### src/rtl/mem_port_arbiter.sv
// mem_port_arbiter: shares one byte-wide single-port memory between the
// instruction-fetch (IF) and load/store (DM) requesters. Each word access
// is four big-endian byte beats. The addressed byte carries bits 31:24.
// Round-robin arbitration applies when both requesters ask in the same cycle.
module mem_port_arbiter #(
  parameter int ADDR_WIDTH = 10
) (
  input  logic                  clk,
  input  logic                  rst,
  input  logic                  if_req,
  input  logic [31:0]           if_addr,
  output logic [31:0]           if_rdata,
  output logic                  if_ready,
  input  logic                  dm_req,
  input  logic                  dm_we,
  input  logic [31:0]           dm_addr,
  input  logic [31:0]           dm_wdata,
  output logic [31:0]           dm_rdata,
  output logic                  dm_ready,
  output logic [ADDR_WIDTH-1:0] mem_addr,
  output logic                  mem_we,
  output logic [7:0]            mem_wdata,
  input  logic [7:0]            mem_rdata,
  output logic                  busy
);

  typedef enum logic [1:0] {IDLE, XFER, DONE} state_t;

  localparam logic GRANT_IF = 1'b0;
  localparam logic GRANT_DM = 1'b1;

  state_t                state;
  logic [1:0]            beat;
  logic                  last_grant;
  logic                  grant_q;
  logic                  we_q;
  logic [31:0]           wshift;
  logic [23:0]           assembly;

  logic                  pick;
  logic                  any_req;
  logic [31:0]           addr_sel;
  logic [ADDR_WIDTH-1:0] base_next;
  logic                  we_next;

  // The address bits that the memory cannot reach are dropped on purpose,
  // so addresses alias modulo the memory size. The low two bits are also dropped
  // because accesses are word-aligned.
  logic unused_addr_bits;
  assign unused_addr_bits = ^{if_addr[31:ADDR_WIDTH], if_addr[1:0],
                              dm_addr[31:ADDR_WIDTH], dm_addr[1:0]};

  // This logic chooses the requester to serve. When both ask, the one not
  // served last wins.
  always_comb begin
    pick = GRANT_IF;
    if (if_req && dm_req) pick = ~last_grant;
    else if (dm_req)      pick = GRANT_DM;
    any_req   = if_req | dm_req;
    addr_sel  = (pick == GRANT_DM) ? dm_addr : if_addr;
    base_next = {addr_sel[ADDR_WIDTH-1:2], 2'b00};
    we_next   = (pick == GRANT_DM) ? dm_we : 1'b0;
  end

  // The write strobe is combinational so that an asynchronous reset removes it at once.
  assign mem_we = (state == XFER) && we_q;

  // This block is the access sequencer. It latches the grant, steps through the four
  // byte beats, and then raises a one-cycle ready pulse.
  always_ff @(posedge clk or posedge rst) begin
    if (rst) begin
      state      <= IDLE;
      beat       <= 2'd0;
      last_grant <= GRANT_DM;
      grant_q    <= GRANT_IF;
      we_q       <= 1'b0;
      wshift     <= 32'h0;
      assembly   <= 24'h0;
      if_rdata   <= 32'h0;
      dm_rdata   <= 32'h0;
      if_ready   <= 1'b0;
      dm_ready   <= 1'b0;
      mem_addr   <= '0;
      mem_wdata  <= 8'h0;
      busy       <= 1'b0;
    end else begin
      case (state)
        IDLE: begin
          if (any_req) begin
            state      <= XFER;
            beat       <= 2'd0;
            grant_q    <= pick;
            last_grant <= pick;
            we_q       <= we_next;
            mem_addr   <= base_next;
            mem_wdata  <= we_next ? dm_wdata[31:24] : 8'h0;
            wshift     <= we_next ? {dm_wdata[23:0], 8'h0} : 32'h0;
            busy       <= 1'b1;
          end
        end
        XFER: begin
          if (!we_q) assembly <= {assembly[15:0], mem_rdata};
          if (beat == 2'd3) begin
            state     <= DONE;
            mem_addr  <= '0;
            mem_wdata <= 8'h0;
            if (grant_q == GRANT_DM) begin
              dm_ready <= 1'b1;
              if (!we_q) dm_rdata <= {assembly, mem_rdata};
            end else begin
              if_ready <= 1'b1;
              if_rdata <= {assembly, mem_rdata};
            end
          end else begin
            beat      <= beat + 2'd1;
            mem_addr  <= mem_addr + ADDR_WIDTH'(1);
            mem_wdata <= wshift[31:24];
            wshift    <= {wshift[23:0], 8'h0};
          end
        end
        DONE: begin
          state    <= IDLE;
          beat     <= 2'd0;
          if_ready <= 1'b0;
          dm_ready <= 1'b0;
          busy     <= 1'b0;
        end
        default: begin
          state <= IDLE;
          busy  <= 1'b0;
        end
      endcase
    end
  end

endmodule

### config.mk
export PLATFORM = asap7
export DESIGN_NAME = mem_port_arbiter
export DESIGN_NICKNAME = d
export VERILOG_FILES = /design/src/rtl/mem_port_arbiter.sv
export SDC_FILE = /design/constraint.sdc
export NUM_CORES = 1
export LEC_CHECK = 0
export BUFFER_PORTS_ARGS = -buffer_cell BUFx4_ASAP7_75t_R
export CAP_MARGIN = 10
export CORE_UTILIZATION = 35
export CORNER = TC
export CTS_CLUSTER_SIZE = 14
export DETAILED_ROUTE_END_ITERATION = 16
export GPL_TIMING_DRIVEN = 0
export PLACE_DENSITY_LB_ADDON = 0.25
export SLEW_MARGIN = 10
export SYNTH_ARGS = -nofsm -noshare
export SYNTH_HDL_FRONTEND = slang
export SYNTH_SLANG_ARGS = --single-unit
### constraint.sdc
# times in ps, capacitances in fF
create_clock -name clk -period 1231 [get_ports clk]
set_clock_uncertainty 10 [all_clocks]
set_input_delay 123.1 -clock clk [delete_from_list [all_inputs] [get_ports clk]]
set_output_delay 123.1 -clock clk [all_outputs]
set_load 2 [all_outputs]
[Word level (Yosys, flattened, before mapping)]
Index checks and enable logic that the tools add are counted.
Word-level totals
  bits in registers: 148
  bits in latches: 0
  RAM bits: 0
  memory bits (read-only): 0
  output and inout bits: 86
  logic and storage cells: 75
  memories kept: 0
Cells by class
  add/sub/neg operators: 2
  multiply operators: 0
  divide/modulo/power cells: 0
  $lt $le $gt $ge: 0
  equality and inequality tests: 8
  shifts and indexed selects: 0
  mux-type cells: 29
  bitwise logic cells: 5
  reduce and logical (&&, ||, !) cells: 17
Operators with widths (number)
  $mux W32: 3
  $pmux W32 S2: 1
  $mux W10: 3
  $mux W8: 3
  $pmux W10 S2: 1
  $pmux W8 S2: 1
  $reduce_and A3 Y1: 5
  $add A10 B1 Y10 const B: 1
  $reduce_and A2 Y1: 5
  $mux W1: 8
  $mux W2: 4
  $ne A2 B2 Y1 const B: 4
  $pmux W1 S2: 3
  $pmux W2 S3: 1
  $eq A2 B2 Y1 const B: 2
  $not A1 Y1: 4
  $pmux W2 S2: 1
  $reduce_and A4 Y1: 1
  $reduce_bool A2 Y1: 2
  $reduce_bool A3 Y1: 1
  $add A2 B1 Y2 const B: 1
  $eq A2 B1 Y1 const B: 1
  $logic_and A1 B1 Y1: 2
  $logic_not A2 Y1: 1
  other kinds (2): 2

[Depth between registers and ports, before layout]
Gate-level depths: netlist (run 1).
  depth in word-level cells: 6
  depth in mapped cells: 8

[Worst setup path before layout (run 1)]
OpenSTA, ideal clock, no wires.
  path kind: in2reg
  from: input if_req
  to: register mem_wdata[7]
  library setup time: 18.8 ps
  data arrival time: 289.0 ps
  data required time: 1202.2 ps
  slack: 913.2 ps
  cell stages on the path: 6
  cell sequence: INVx1 OA21x2 AND3x1 BUFx2 AO221x1 OA21x2
Between the ends
  longest elaborated chain between the ends: 6
  elaborated cells between the ends (all ways): 9
RTL lines
  from (decl): RTL line 10  | input logic if_req,
  $logic_and A1 B1 Y1: RTL line 57  | if (if_req && dm_req) pick = ~last_grant;
  $mux W1: RTL line 57
  $mux W1: RTL line 62  | we_next = (pick == GRANT_DM) ? dm_we : 1'b0;
  $mux W8: RTL line 96  | mem_wdata <= we_next ? dm_wdata[31:24] : 8'h0;
  $mux W8: RTL line 89  | if (any_req) begin
  $pmux W8 S2: RTL line 87  | case (state)
  to (signal assigned): RTL line 96
  to (signal assigned): RTL line 117  | mem_wdata <= wshift[31:24];
  to (decl): RTL line 22  | output logic [7:0] mem_wdata,
Several ways; a longest one is shown, not always the timed one. The select of a mux whose other input is x is not followed.
A chain may end at the register's enable or synchronous reset.

[Worst setup path in the final report (run 1)]
  from: register state[0]
  to: output mem_we
Between the ends
  longest elaborated chain between the ends: 2
RTL lines
  from (decl): RTL line 32  | state_t state;
  from (signal assigned): RTL line 72  | state <= IDLE;
  from (signal assigned): RTL line 90  | state <= XFER;
  from (signal assigned): RTL line 104  | state <= DONE;
  $eq A2 B1 Y1: RTL line 66  | assign mem_we = (state == XFER) && we_q;
  $logic_and A1 B1 Y1: RTL line 66
  to (decl): RTL line 21  | output logic mem_we,
No other way between the ends.

==> impl_summary.log, run 1 <==
INFO  metric final_weighted_congestion_in_routability_driven_placement = 0.538
INFO  metric share_of_post_route_cells_with_drive_strength_above_1 = 37.4%
INFO  metric cts_resized = 0
INFO  metric post_dp_cell_area = 121 um^2
INFO  metric route.layer.m2.wl = 837 um
INFO  metric fp.dieH = 18.5 um
INFO  metric root_buffer = BUFx4_ASAP7_75t_R
INFO  metric startpoint_type = flip-flop
INFO  metric rr_endpoint = mem_wdata[2]$_DFFE_PP0P_
INFO  metric worstRegToRegCells = 6
INFO  metric post-route-period-util = 31.4%
INFO  metric syn_avg_cell_area = 0.153 um^2
INFO  metric worst-path-max-fanout = 8
INFO  metric postLayoutCoreUtil = 47.4%
INFO  metric cts.reportedPaths.clkPinSlew = 15 ps
INFO  metric synth_compound_gate_area_share = 20.7%
INFO  metric fin_area = 126 um^2
INFO  metric critPathCapture = mem_we
INFO  metric post_synth_and_or_nand_nor_area_fraction = 14.7%
INFO  metric synth.area.top_cells = DFFASRHQNx1_ASAP7_75t_R, OA21x2_ASAP7_75t_R, INVx1_ASAP7_75t_R
INFO  metric core = 267 um^2
INFO  metric rows = 60
INFO  metric max_transition_margin = 56.9%
INFO  metric final_max_slew_viol_count = 0
INFO  metric insertedDiodeCount = 0
INFO  metric cts_sink_count = 140
INFO  metric drcViolationCount = 0
INFO  metric reg2reg_slack = 912 ps
INFO  metric cell_types_with_the_highest_counts_after_synthesis = DFFASRHQNx1_ASAP7_75t_R, INVx1_ASAP7_75t_R, OA21x2_ASAP7_75t_R, NAND2x1_ASAP7_75t_R, AND3x1_ASAP7_75t_R
INFO  metric endpoint_class_of_the_critical_path = primary output
INFO  metric finalSetupViolations = 0
INFO  metric share_comb_of_total_power = 47.8%
INFO  metric synth.largest_area_cell = DFFASRHQNx1_ASAP7_75t_R
INFO  metric sequentialPowerShare = 35.2%
INFO  metric synth_async_sr_flop_share = 100%
INFO  metric timing.critical_path.from = state[0]$_DFFE_PP0P_
INFO  metric route.detailed.vias_per_inst = 6.51
INFO  metric main_combinational_cell_family_by_area_after_synthesis = compound AO/OA/AOI/OAI gates
INFO  metric cts_tree = done
INFO  metric syn2layout_area_growth = 32.1%
INFO  metric placement.io_buffers = 146
INFO  metric hold_path_startpoint = if_ready$_DFFE_PP0P_
INFO  metric grt_pass1_vias = 6,414
INFO  metric r2r-start = state[0]$_DFFE_PP0P_
INFO  metric fin_crit = 386 ps
INFO  metric run_status = completed
INFO  metric grt_start_max_net_pins = 54
INFO  metric drtIter0Drc = 185
INFO  metric detail_route.wirelength = 2.20 mm
INFO  metric antenna_violating_nets_post_route = 0
INFO  metric cts.hold.buffers_added = 0
INFO  metric tightestPinTransition = 138 ps
INFO  metric ctsLongestPathBuffers = 2
INFO  metric count_of_buffers_added_by_post_cts_timing_repair_for_setup = 0
INFO  metric first_pass_iters = 4
INFO  metric yosys.area_share.adder = 0%
INFO  metric dominantRegCellSynth = DFFASRHQNx1_ASAP7_75t_R
INFO  metric htree_levels = 4
INFO  metric finalSetupTns = 0 ps
INFO  metric cellInternalPower = 0.476 mW
INFO  metric flip_flop_and_latch_count_after_synthesis = 140
INFO  metric power.share.switching = 36.5%
INFO  metric grt_overflow_total = 0
INFO  metric worst_path_class_setup = flip-flop to primary output
INFO  metric wl_per_cell = 2.06 um
INFO  metric grt_use_total = 7.75%
INFO  metric postSynthCellCount = 627
INFO  metric worstHoldPathType = flip-flop to flip-flop
INFO  metric maxClockFrequency = 2.59 GHz
INFO  metric yosys.area.top_type_share = 55.4%
INFO  metric drv.max_cap_violation_count = 0
INFO  metric initial_core_util = 35.9%
INFO  metric cts_inserted_buffers = 17
INFO  metric top_layer_used = M5
INFO  metric post_synth_xor_area_fraction = 0%
INFO  metric total_leakage_power = 93.2 nW
INFO  metric dr_wl_m3 = 1.05 mm
INFO  metric nNetsFinal = 1,042
INFO  metric hpwl_after_detailed_placement = 1.65 mm
INFO  metric fp.dieArea = 344 um^2
INFO  metric finalHoldViolations = 0
INFO  metric yosys.cell_types.count = 32
INFO  metric seq_area_frac_synth = 55.4%
INFO  metric final.fill_count = 1,429
INFO  metric m4_wirelength = 202 um
INFO  metric grt_pass1_wl = 3.38 mm
INFO  metric clkLatencyLatePin = 85 ps
INFO  metric crit_arrival = 253 ps
INFO  metric syn-cell-area = 95.7 um^2
INFO  metric worst_ir_drop_vdd = 2.05 mV
INFO  metric post-synth-top-count-cell = DFFASRHQNx1_ASAP7_75t_R
INFO  metric design.portCount = 195
INFO  metric clock_power_share = 17.0%
INFO  metric grt_setup_unrepaired = false
INFO  metric critical_path_required = 1098 ps
INFO  metric power.net_switching = 0.274 mW
INFO  metric dr_total_vias = 6,936
INFO  metric synth_warnings = 1
INFO  metric power_density = 5930 nW/um^2
INFO  metric die_w = 18.5 um
## layout by cell type (no fill, tap or decap), types with 4 or more instances in the layout
cell type,count
AND2x2_ASAP7_75t_R,16
AND3x1_ASAP7_75t_R,32
AND4x1_ASAP7_75t_R,5
AO21x1_ASAP7_75t_R,22
AO221x1_ASAP7_75t_R,26
AO22x2_ASAP7_75t_R,6
AOI21x1_ASAP7_75t_R,16
BUFx10_ASAP7_75t_R,17
BUFx2_ASAP7_75t_R,19
BUFx3_ASAP7_75t_R,5
BUFx4_ASAP7_75t_R,147
BUFx6f_ASAP7_75t_R,6
DFFASRHQNx1_ASAP7_75t_R,140
INVx1_ASAP7_75t_R,119
NAND2x1_ASAP7_75t_R,60
NOR2x1_ASAP7_75t_R,10
OA21x2_ASAP7_75t_R,90
OAI21x1_ASAP7_75t_R,5
OR2x2_ASAP7_75t_R,18
OR3x1_ASAP7_75t_R,5
OR4x1_ASAP7_75t_R,4
TIEHIx1_ASAP7_75t_R,140
## power groups by stage
stage,sequential (mW),combinational [mW],clock (mW)
after global placement,0.268,0.358,0
final,0.264,0.359,0.127
after CTS,0.264,0.362,0.129
after floorplan,0.261,0.255,0
after detailed placement,0.267,0.361,0
after global routing,0.267,0.377,0.133
## cell families (layout without fill, tap and decap cells)
logic type	count (synthesis)	count (layout)
other	1	140
buffers and inverters	154	333
and+or+nand+nor	155	155
AOI/OAI and AO/OA	177	177
DFF	140	140
## area by class of cell
type	count	area, um^2	share of cell area [%]
Multi-Input combinational cell	332	33.9	26.8
Inverter	121	5.37	4.24
Sequential cell	140	53.1	42.0
Buffer	33	3.43	2.71
Timing Repair Buffer	148	15.8	12.5
Tap cell	120	3.50	2.77
Tie cell	140	6.12	4.84
Clock inverter	10	1.41	1.12
Clock buffer	21	3.89	3.08
## critical path: stages, from the launching register on
cell,delay (ps)
DFFASRHQNx1_ASAP7_75t_R,88
INVx3_ASAP7_75t_R,28
AND3x1_ASAP7_75t_R,27
BUFx4_ASAP7_75t_R,26
## metrics by stage
| stage | hold WS, ps | instances | total power [mW] | setup WS [ps] |
|---|---|---|---|---|
| after floorplan | 45.1 | 766 | 0.516 | 565 |
| after global placement | 46.8 | 1032 | 0.626 | 378 |
| after global routing | 48.7 | 1065 | 0.777 | 834 |
| final | 46.7 | 1065 | 0.750 | 845 |
| after CTS | 46.9 | 1065 | 0.755 | 843 |
| after detailed placement | 47.3 | 1034 | 0.629 | 856 |
## worst min-delay path by stage
| stage | end | slack, ps | cells past startpoint |
|---|---|---|---|
| 2_1_floorplan | if_ready$_DFFE_PP0P_ | 45 | 1 |
| 3_3_place_gp | if_ready$_DFFE_PP0P_ | 47 | 1 |
| 3_5_place_dp | if_ready$_DFFE_PP0P_ | 47 | 1 |
| 4_1_cts | if_ready$_DFFE_PP0P_ | 47 | 1 |
| 5_1_grt | if_ready$_DFFE_PP0P_ | 49 | 1 |
| 6_report | if_ready$_DFFE_PP0P_ | 47 | 1 |
## layer usage
metal,global-route usage (%),up-vias
M5,2.71,0
M6,0,0
M4,2.85,110
M2,17.7,3910
M7,0,-
M1,-,2524
M3,15.0,392
## flip-flops by register name, summed over array words and instances, names as in the netlist
| register | flops |
|---|---|
| state | 2 |
| mem_addr | 10 |
| if_rdata | 32 |
| grant_q | 1 |
| mem_wdata | 8 |
| beat | 2 |
| busy | 1 |
| assembly | 24 |
| last_grant | 1 |
| we_q | 1 |
| dm_ready | 1 |
| dm_rdata | 32 |
| wshift | 24 |
| if_ready | 1 |
(Power assumes the default switching activity.)
==> run 2: changes to the inputs <==
--- a/config.mk
+++ b/config.mk
@@ -5,6 +5,7 @@
 export SDC_FILE = /design/constraint.sdc
 export NUM_CORES = 1
 export LEC_CHECK = 0
+export ABC_AREA = 1
 export BUFFER_PORTS_ARGS = -buffer_cell BUFx4_ASAP7_75t_R
 export CAP_MARGIN = 10
 export CORE_UTILIZATION = 35
==> constraint.sdc (replaced) <==
# times in ps, capacitances in fF
create_clock -name clk -period 370 [get_ports clk]
set_clock_uncertainty 10 [all_clocks]
set_input_delay 37 -clock clk [delete_from_list [all_inputs] [get_ports clk]]
set_output_delay 37 -clock clk [all_outputs]
set_load 2 [all_outputs]
==> impl_summary.log, run 2 <==
INFO  metric post_synth_and_or_nand_nor_area_fraction = 17.1% (was 14.7%)
INFO  metric yosys.area_share.adder = 0% (unchanged)
INFO  metric critical_path_required = 323 ps (was 1098 ps)
INFO  metric main_combinational_cell_family_by_area_after_synthesis = compound AO/OA/AOI/OAI gates (unchanged)
INFO  metric total_leakage_power = 102 nW (was 93.2 nW)
INFO  metric synth_warnings = 1 (unchanged)
INFO  metric fp.dieArea = 358 um^2 (was 344 um^2)
INFO  metric cell_types_with_the_highest_counts_after_synthesis = DFFASRHQNx1_ASAP7_75t_R, INVx1_ASAP7_75t_R, NOR2x1_ASAP7_75t_R, AO21x1_ASAP7_75t_R, NAND2x1_ASAP7_75t_R (was DFFASRHQNx1_ASAP7_75t_R, INVx1_ASAP7_75t_R, OA21x2_ASAP7_75t_R, NAND2x1_ASAP7_75t_R, AND3x1_ASAP7_75t_R)
INFO  metric initial_core_util = 35.5% (was 35.9%)
INFO  metric syn2layout_area_growth = 37.6% (was 32.1%)
INFO  metric power.share.switching = 37.6% (was 36.5%)
INFO  metric max_transition_margin = 68.8% (was 56.9%)
INFO  metric yosys.cell_types.count = 27 (was 32)
INFO  metric maxClockFrequency = 3.10 GHz
INFO  metric grt_overflow_total = 0 (unchanged)
INFO  metric htree_levels = 4 (unchanged)
INFO  metric share_of_post_route_cells_with_drive_strength_above_1 = 36.0% (was 37.4%)
INFO  metric worst_path_class_setup = flip-flop to primary output (unchanged)
INFO  metric placement.io_buffers = 146 (unchanged)
INFO  metric startpoint_type = flip-flop (unchanged)
INFO  metric worst_ir_drop_vdd = 4.10 mV (was 2.05 mV)
INFO  metric drv.max_cap_violation_count = 0 (unchanged)
INFO  metric clkLatencyLatePin = 84 ps (was 85 ps)
INFO  metric run_status = completed (unchanged)
INFO  metric final_weighted_congestion_in_routability_driven_placement = 0.545 (was 0.538)
INFO  metric wl_per_cell = 1.89 um (was 2.06 um)
INFO  metric fin_crit = 322 ps
INFO  metric share_comb_of_total_power = 50.8% (was 47.8%)
INFO  metric grt_setup_unrepaired = false (unchanged)
INFO  metric design.portCount = 195 (unchanged)
INFO  metric postSynthCellCount = 681 (was 627)
INFO  metric dr_total_vias = 7,251 (was 6,936)
INFO  metric power.total = 2.71 mW (was 0.750 mW)
INFO  metric post_dp_cell_area = 126 um^2 (was 121 um^2)
INFO  metric hpwl_after_detailed_placement = 1.71 mm (was 1.65 mm)
INFO  metric finalSetupTns = 0 ps (unchanged)
INFO  metric largestRegisters = dm_rdata (32), if_rdata (32) (unchanged)
INFO  metric die_w = 18.9 um (was 18.5 um)
INFO  metric grt_pass1_vias = 6,931 (was 6,414)
INFO  metric fin_area = 138 um^2 (was 126 um^2)
INFO  metric grt_start_max_net_pins = 50 (was 54)
INFO  metric postLayoutCoreUtil = 48.9% (was 47.4%)
INFO  metric antenna_violating_nets_post_route = 0 (unchanged)
INFO  metric first_pass_iters = 4 (unchanged)
INFO  metric dominantRegCellSynth = DFFASRHQNx1_ASAP7_75t_R (unchanged)
INFO  metric min_path_cells = 4 (was 1)
INFO  metric final.fill_count = 1,527 (was 1,429)
INFO  metric grt_use_total = 7.98% (was 7.75%)
INFO  metric yosys.area.top_type_share = 53.0% (was 55.4%)
INFO  metric cellInternalPower = 1.69 mW (was 0.476 mW)
INFO  metric drcViolationCount = 0 (unchanged)
INFO  metric worst-path-max-fanout = 19 (was 8)
INFO  metric cts_inserted_buffers = 17 (unchanged)
INFO  metric flip_flop_and_latch_count_after_synthesis = 140 (unchanged)
INFO  metric nNetsFinal = 1,191 (was 1,042)
INFO  metric fp.dieH = 18.9 um (was 18.5 um)
INFO  metric synth_async_sr_flop_share = 100% (unchanged)
INFO  metric synth_compound_gate_area_share = 20.4% (was 20.7%)
INFO  metric cts_tree = done (unchanged)
INFO  metric clock_power_share = 16.4% (was 17.0%)
INFO  metric worstHoldPathType = input pin to flip-flop (was flip-flop to flip-flop)
INFO  metric layout_common_cells = BUFx4_ASAP7_75t_R, DFFASRHQNx1_ASAP7_75t_R, TIEHIx1_ASAP7_75t_R (unchanged)
INFO  metric drtIter0Drc = 156 (was 185)
INFO  metric cts_sink_count = 140 (unchanged)
INFO  metric rr_endpoint = wshift[21]$_DFFE_PP0P_ (was mem_wdata[2]$_DFFE_PP0P_)
INFO  metric worstRegToRegCells = 9 (was 6)
INFO  metric cts_resized = 0 (unchanged)
INFO  metric min_to = dm_rdata[6]$_DFFE_PP0P_ (was if_ready$_DFFE_PP0P_)
INFO  metric hold_slack = 3.61 ps (was 46.7 ps)
INFO  metric post-route-period-util = 87.0%
INFO  metric finalSetupViolations = 0 (unchanged)
INFO  metric r2r-start = state[1]$_DFFE_PP0P_ (was state[0]$_DFFE_PP0P_)
INFO  metric sequentialPowerShare = 32.8% (was 35.2%)
INFO  metric ctsLongestPathBuffers = 2 (unchanged)
INFO  metric crit_arrival = 275 ps (was 253 ps)
INFO  metric root_buffer = BUFx4_ASAP7_75t_R (unchanged)
INFO  metric cts.reportedPaths.clkPinSlew = 16 ps (was 15 ps)
INFO  metric hold_path_startpoint = mem_rdata[6] (was if_ready$_DFFE_PP0P_)
INFO  metric core = 282 um^2 (was 267 um^2)
INFO  metric post_synth_xor_area_fraction = 0% (unchanged)
INFO  metric rows = 62 (was 60)
INFO  metric seq_area_frac_synth = 53.0% (was 55.4%)
INFO  metric route.detailed.vias_per_inst = 5.96 (was 6.51)
INFO  metric synth.largest_area_cell = DFFASRHQNx1_ASAP7_75t_R (unchanged)
INFO  metric final_max_slew_viol_count = 0 (unchanged)
INFO  metric finalHoldViolations = 0 (unchanged)
INFO  metric synth.area.top_cells = DFFASRHQNx1_ASAP7_75t_R, NOR2x1_ASAP7_75t_R, AO21x1_ASAP7_75t_R (was DFFASRHQNx1_ASAP7_75t_R, OA21x2_ASAP7_75t_R, INVx1_ASAP7_75t_R)
INFO  metric endpoint_class_of_the_critical_path = primary output (unchanged)
INFO  metric reg2reg_slack = 49 ps (was 912 ps)
INFO  metric tightestPinTransition = 99.9 ps (was 138 ps)
INFO  metric syn_avg_cell_area = 0.147 um^2 (was 0.153 um^2)
INFO  metric post-synth-top-count-cell = DFFASRHQNx1_ASAP7_75t_R (unchanged)
INFO  metric grt_pass1_wl = 3.61 mm (was 3.38 mm)
INFO  metric power.net_switching = 1.02 mW (was 0.274 mW)
INFO  metric power_density = 19,700 nW/um^2 (was 5930 nW/um^2)
INFO  metric syn-cell-area = 100 um^2 (was 95.7 um^2)
INFO  metric insertedDiodeCount = 0 (unchanged)
INFO  metric detail_route.wirelength = 2.30 mm (was 2.20 mm)
INFO  metric layout_commonest_cell = BUFx4_ASAP7_75t_R (unchanged)
[run 2: changes by cell type after synthesis, moves of 10 or more]
cell / previous run / this run
AO21x1_ASAP7_75t_R: 22 / 81
AO221x1_ASAP7_75t_R: 26 / 0
AOI21x1_ASAP7_75t_R: 16 / 26
AOI22x1_ASAP7_75t_R: 0 / 12
INVx1_ASAP7_75t_R: 120 / 109
NOR2x1_ASAP7_75t_R: 10 / 86
OA21x2_ASAP7_75t_R: 90 / 40
OAI21x1_ASAP7_75t_R: 5 / 18
OR2x2_ASAP7_75t_R: 18 / 0
[run 2: cells by family after synthesis]
kind of cell           after synthesis
and+or+nand+nor                    191
other                                1
DFF                                140
AOI/OAI and AO/OA                  196
buffers and inverters              153
[run 2: critical path: stages (launching register included)]
cell and delay [ps]:
DFFASRHQNx1_ASAP7_75t_R 74, INVx3_ASAP7_75t_R 18, NAND2x2_ASAP7_75t_R 16, BUFx6f_ASAP7_75t_R 32, NOR2x1_ASAP7_75t_R 17, BUFx4_ASAP7_75t_R 32
[run 2: per-stage QoR]
| step | std cells | worst slack, ps |
|---|---|---|
| final | 1217 | 47.9 |
| after global routing | 1217 | 31.3 |
| after CTS | 1214 | 7.57 |
| after detailed placement | 1092 | 62.6 |
| after global placement | 1090 | -52.2 |
| after floorplan | 820 | 55.7 |
[run 2: cell type report]
type                            instances  area, um^2  share of cell area (%)
Clock buffer                           23        4.59                    3.33
Tie cell                              140        6.12                    4.44
Inverter                              117        5.34                    3.87
Tap cell                              124        3.62                    2.62
Buffer                                 35        4.21                    3.06
Clock inverter                          7       0.598                   0.434
Sequential cell                       140        53.1                    38.5
Multi-Input combinational cell        387        37.5                    27.2
Timing Repair Buffer                  244        22.8                    16.5
[run 2: how the worst max path moves through the flow]
stage	startpoint	to	slack, ps	cells past startpoint
finish	state[0]$_DFFE_PP0P_	mem_we	48	5
floorplan	rst	last_grant$_DFFE_PP1P_	56	1
global placement	rst	last_grant$_DFFE_PP1P_	-52	2
CTS	state[1]$_DFFE_PP0P_	mem_we	8	5
detailed placement	state[1]$_DFFE_PP0P_	wshift[21]$_DFFE_PP0P_	63	8
global route	state[0]$_DFFE_PP0P_	mem_we	31	5
[run 2: per-layer routing]
layer | routed length (um) | GRT usage [%] | up-vias
M7 | 0 | 0 | -
M6 | 0 | 0 | 0
M5 | 55 | 1.89 | 0
M4 | 149 | 2.65 | 70
M3 | 1170 | 16.6 | 344
M2 | 929 | 17.8 | 4022
M1 | - | - | 2815
[run 2: power groups by stage]
stage / Clock, mW / Combinational [mW] / Sequential (mW)
CTS: 0.450 / 1.39 / 0.891
global route: 0.464 / 1.45 / 0.902
detailed placement: 0 / 1.36 / 0.900
global placement: 0 / 1.35 / 0.899
finish: 0.445 / 1.38 / 0.889
floorplan: 0 / 0.995 / 0.872
[run 2: repair_timing]
item	in CTS	in global routing
endpoints found under the setup margin	0	1
hold buffers	92	3
setup buffers	0	1
hold endpoints to repair	107	3
==> run 3: changes to the inputs <==
==> constraint.sdc (replaced) <==
# times in ps, capacitances in fF
create_clock -name clk -period 370 [get_ports clk]
set_clock_uncertainty 10 [all_clocks]
set_input_delay 55.5 -clock clk [delete_from_list [all_inputs] [get_ports clk]]
set_output_delay 55.5 -clock clk [all_outputs]
set_load 2 [all_outputs]
==> impl_summary.log, run 3 (same netlist as run 2, synthesis figures left out) <==
INFO  metric reg2reg_slack = 59 ps (was 49 ps)
INFO  metric grt_pass1_wl = 3.52 mm (was 3.61 mm)
INFO  metric crit_arrival = 266 ps (was 275 ps)
INFO  metric ctsLongestPathBuffers = 2 (unchanged)
INFO  metric maxClockFrequency = 3.01 GHz (was 3.10 GHz)
INFO  metric largestRegisters = dm_rdata (32), if_rdata (32) (unchanged)
INFO  metric hold_path_startpoint = dm_wdata[18] (was mem_rdata[6])
INFO  metric cts_tree = done (unchanged)
INFO  metric first_pass_iters = 3 (was 4)
INFO  metric cts_sink_count = 140 (unchanged)
INFO  metric fp.dieArea = 358 um^2 (unchanged)
INFO  metric grt_use_total = 7.84% (was 7.98%)
INFO  metric worst_path_largest_cell_delay = 67 ps (was 74 ps)
INFO  metric cts_resized = 0 (unchanged)
INFO  metric layout_common_cells = BUFx4_ASAP7_75t_R, DFFASRHQNx1_ASAP7_75t_R, TIEHIx1_ASAP7_75t_R (unchanged)
INFO  metric post-route-period-util = 89.7% (was 87.0%)
INFO  metric final_weighted_congestion_in_routability_driven_placement = 0.545 (unchanged)
INFO  metric worstRegToRegCells = 9 (unchanged)
INFO  metric die_w = 18.9 um (unchanged)
INFO  metric grt_start_max_net_pins = 50 (unchanged)
INFO  metric rows = 62 (unchanged)
INFO  metric grt_setup_unrepaired = false (unchanged)
INFO  metric finalHoldViolations = 0 (unchanged)
INFO  metric grt_pass1_vias = 6,637 (was 6,931)
INFO  metric antenna_violating_nets_post_route = 0 (unchanged)
INFO  metric finalSetupViolations = 0 (unchanged)
INFO  metric min_path_cells = 4 (unchanged)
INFO  metric insertedDiodeCount = 0 (unchanged)
INFO  metric final_max_slew_viol_count = 0 (unchanged)
INFO  metric fp.dieH = 18.9 um (unchanged)
INFO  metric hold_slack = 6.01 ps (was 3.61 ps)
INFO  metric power_density = 20,200 nW/um^2 (was 19,700 nW/um^2)
INFO  metric nNetsFinal = 1,127 (was 1,191)
INFO  metric dr_total_vias = 7,032 (was 7,251)
INFO  metric power.total = 2.69 mW (was 2.71 mW)
INFO  metric tightestPinTransition = 110 ps (was 99.9 ps)
INFO  metric critical_path_required = 305 ps (was 323 ps)
INFO  metric layout_commonest_cell = BUFx4_ASAP7_75t_R (unchanged)
INFO  metric worst_path_max_delay_cell = DFFASRHQNx1_ASAP7_75t_R (unchanged)
INFO  metric total_leakage_power = 97.4 nW (was 102 nW)
INFO  metric rr_endpoint = wshift[21]$_DFFE_PP0P_ (unchanged)
INFO  metric drv.max_cap_violation_count = 0 (unchanged)
INFO  metric endpoint_class_of_the_critical_path = primary output (unchanged)
INFO  metric max_transition_margin = 65.6% (was 68.8%)
INFO  metric m4_wirelength = 167 um (was 149 um)
INFO  metric cts_inserted_buffers = 17 (unchanged)
INFO  metric share_of_post_route_cells_with_drive_strength_above_1 = 32.0% (was 36.0%)
INFO  metric clkLatencyLatePin = 84 ps (about the same)
INFO  metric design.portCount = 195 (unchanged)
INFO  metric run_status = completed (unchanged)
INFO  metric grt_overflow_total = 0 (unchanged)
INFO  metric min_to = wshift[26]$_DFFE_PP0P_ (was dm_rdata[6]$_DFFE_PP0P_)
INFO  metric hpwl_after_detailed_placement = 1.71 mm (unchanged)
INFO  metric drcViolationCount = 0 (unchanged)
INFO  metric wl_per_cell = 1.96 um (was 1.89 um)
INFO  metric placement.io_buffers = 146 (unchanged)
INFO  metric route.layer.m2.wl = 900 um (was 929 um)
INFO  metric worst_ir_drop_vdd = 4.09 mV (was 4.10 mV)
INFO  metric detail_route.wirelength = 2.26 mm (was 2.30 mm)
INFO  metric worstHoldPathType = input pin to flip-flop (unchanged)
INFO  metric fin_crit = 332 ps (was 322 ps)
INFO  metric startpoint_type = flip-flop (unchanged)
INFO  metric core = 282 um^2 (unchanged)
INFO  metric cts.reportedPaths.clkPinSlew = 16 ps (about the same)
INFO  metric drtIter0Drc = 163 (was 156)
INFO  metric crit_path_cell_trace = INVx3, NAND2x2, BUFx6f, NOR2x1, BUFx4 (unchanged)
INFO  metric syn2layout_area_growth = 32.9% (was 37.6%)
INFO  metric htree_levels = 4 (unchanged)
INFO  metric dr_wl_m3 = 1.14 mm (was 1.17 mm)
INFO  metric route.detailed.vias_per_inst = 6.10 (was 5.96)
INFO  metric worst_path_class_setup = flip-flop to primary output (unchanged)
INFO  metric initial_core_util = 35.5% (unchanged)
INFO  metric root_buffer = BUFx4_ASAP7_75t_R (unchanged)
INFO  metric worst-path-max-fanout = 19 (unchanged)
INFO  metric r2r-start = state[1]$_DFFE_PP0P_ (unchanged)
## run 3: cell types whose count changed in the layout (fill, tap and decap cells not counted), sizes merged
cell,delta
BUF,-64
## run 3: repair_timing
| action | CTS | global route |
|---|---|---|
| hold endpoints to repair | 76 | 3 |
| endpoints found under the setup margin | 1 | 1 |
| setup buffers | 2 | 0 |
| hold buffers | 27 | 3 |
| cloned | 0 | 0 |
## run 3: worst max-delay path by stage
stage,startpoint,end,cells past startpoint
floorplan,rst,last_grant$_DFFE_PP1P_,1
global placement,rst,last_grant$_DFFE_PP1P_,2
global route,state[0]$_DFFE_PP0P_,mem_we,5
finish,state[0]$_DFFE_PP0P_,mem_we,5
CTS,state[0]$_DFFE_PP0P_,mem_we,6
detailed placement,state[1]$_DFFE_PP0P_,wshift[21]$_DFFE_PP0P_,8
## run 3: cell type report
| class | instances | area (um^2) |
|---|---|---|
| tie cells | 140 | 6.12 |
| clock buffers | 23 | 4.59 |
| repair buffers | 180 | 18.1 |
| plain buffers | 35 | 4.21 |
| multi-input cells | 387 | 37.5 |
| well taps | 124 | 3.62 |
| fillers | 1512 | 149 |
| flip-flops and latches | 140 | 53.1 |
| clock inverters | 7 | 0.598 |
| inverters | 117 | 5.34 |
## run 3: critical path: cells and delay by family, from the launching register on
family	cells	cell delay, ps
DFF	1	67
buffers and inverters	3	78
and+or+nand+nor	2	33
## run 3: where the power goes
| group | switching (mW) | internal (mW) |
|---|---|---|
| Combinational | 0.684 | 0.670 |
| Clock | 0.180 | 0.265 |
| Sequential | 0.149 | 0.739 |
| Total | 1.01 | 1.67 |
## run 3: through the flow
stage          cells  utilization (%)  worst slack [ps]  setup TNS, ps  cell area (um^2)
2_1_floorplan    820                -              37.2              0               106
3_3_place_gp    1090             44.3             -70.7          -70.7               125
3_5_place_dp    1092             44.6              62.6              0               126
4_1_cts         1151             47.2              1.54              0               133
5_1_grt         1153             47.2              22.6              0               133
6_report        1153             47.2              38.2              0               133
## run 3: per-layer routing
metal / GRT usage (%) / share of wire [%]
M2: 17.5 / 40
M7: 0 / 0
M3: 16.2 / 50
M6: 0 / 0
M5: 1.92 / 2.6
M4: 2.70 / 7.4
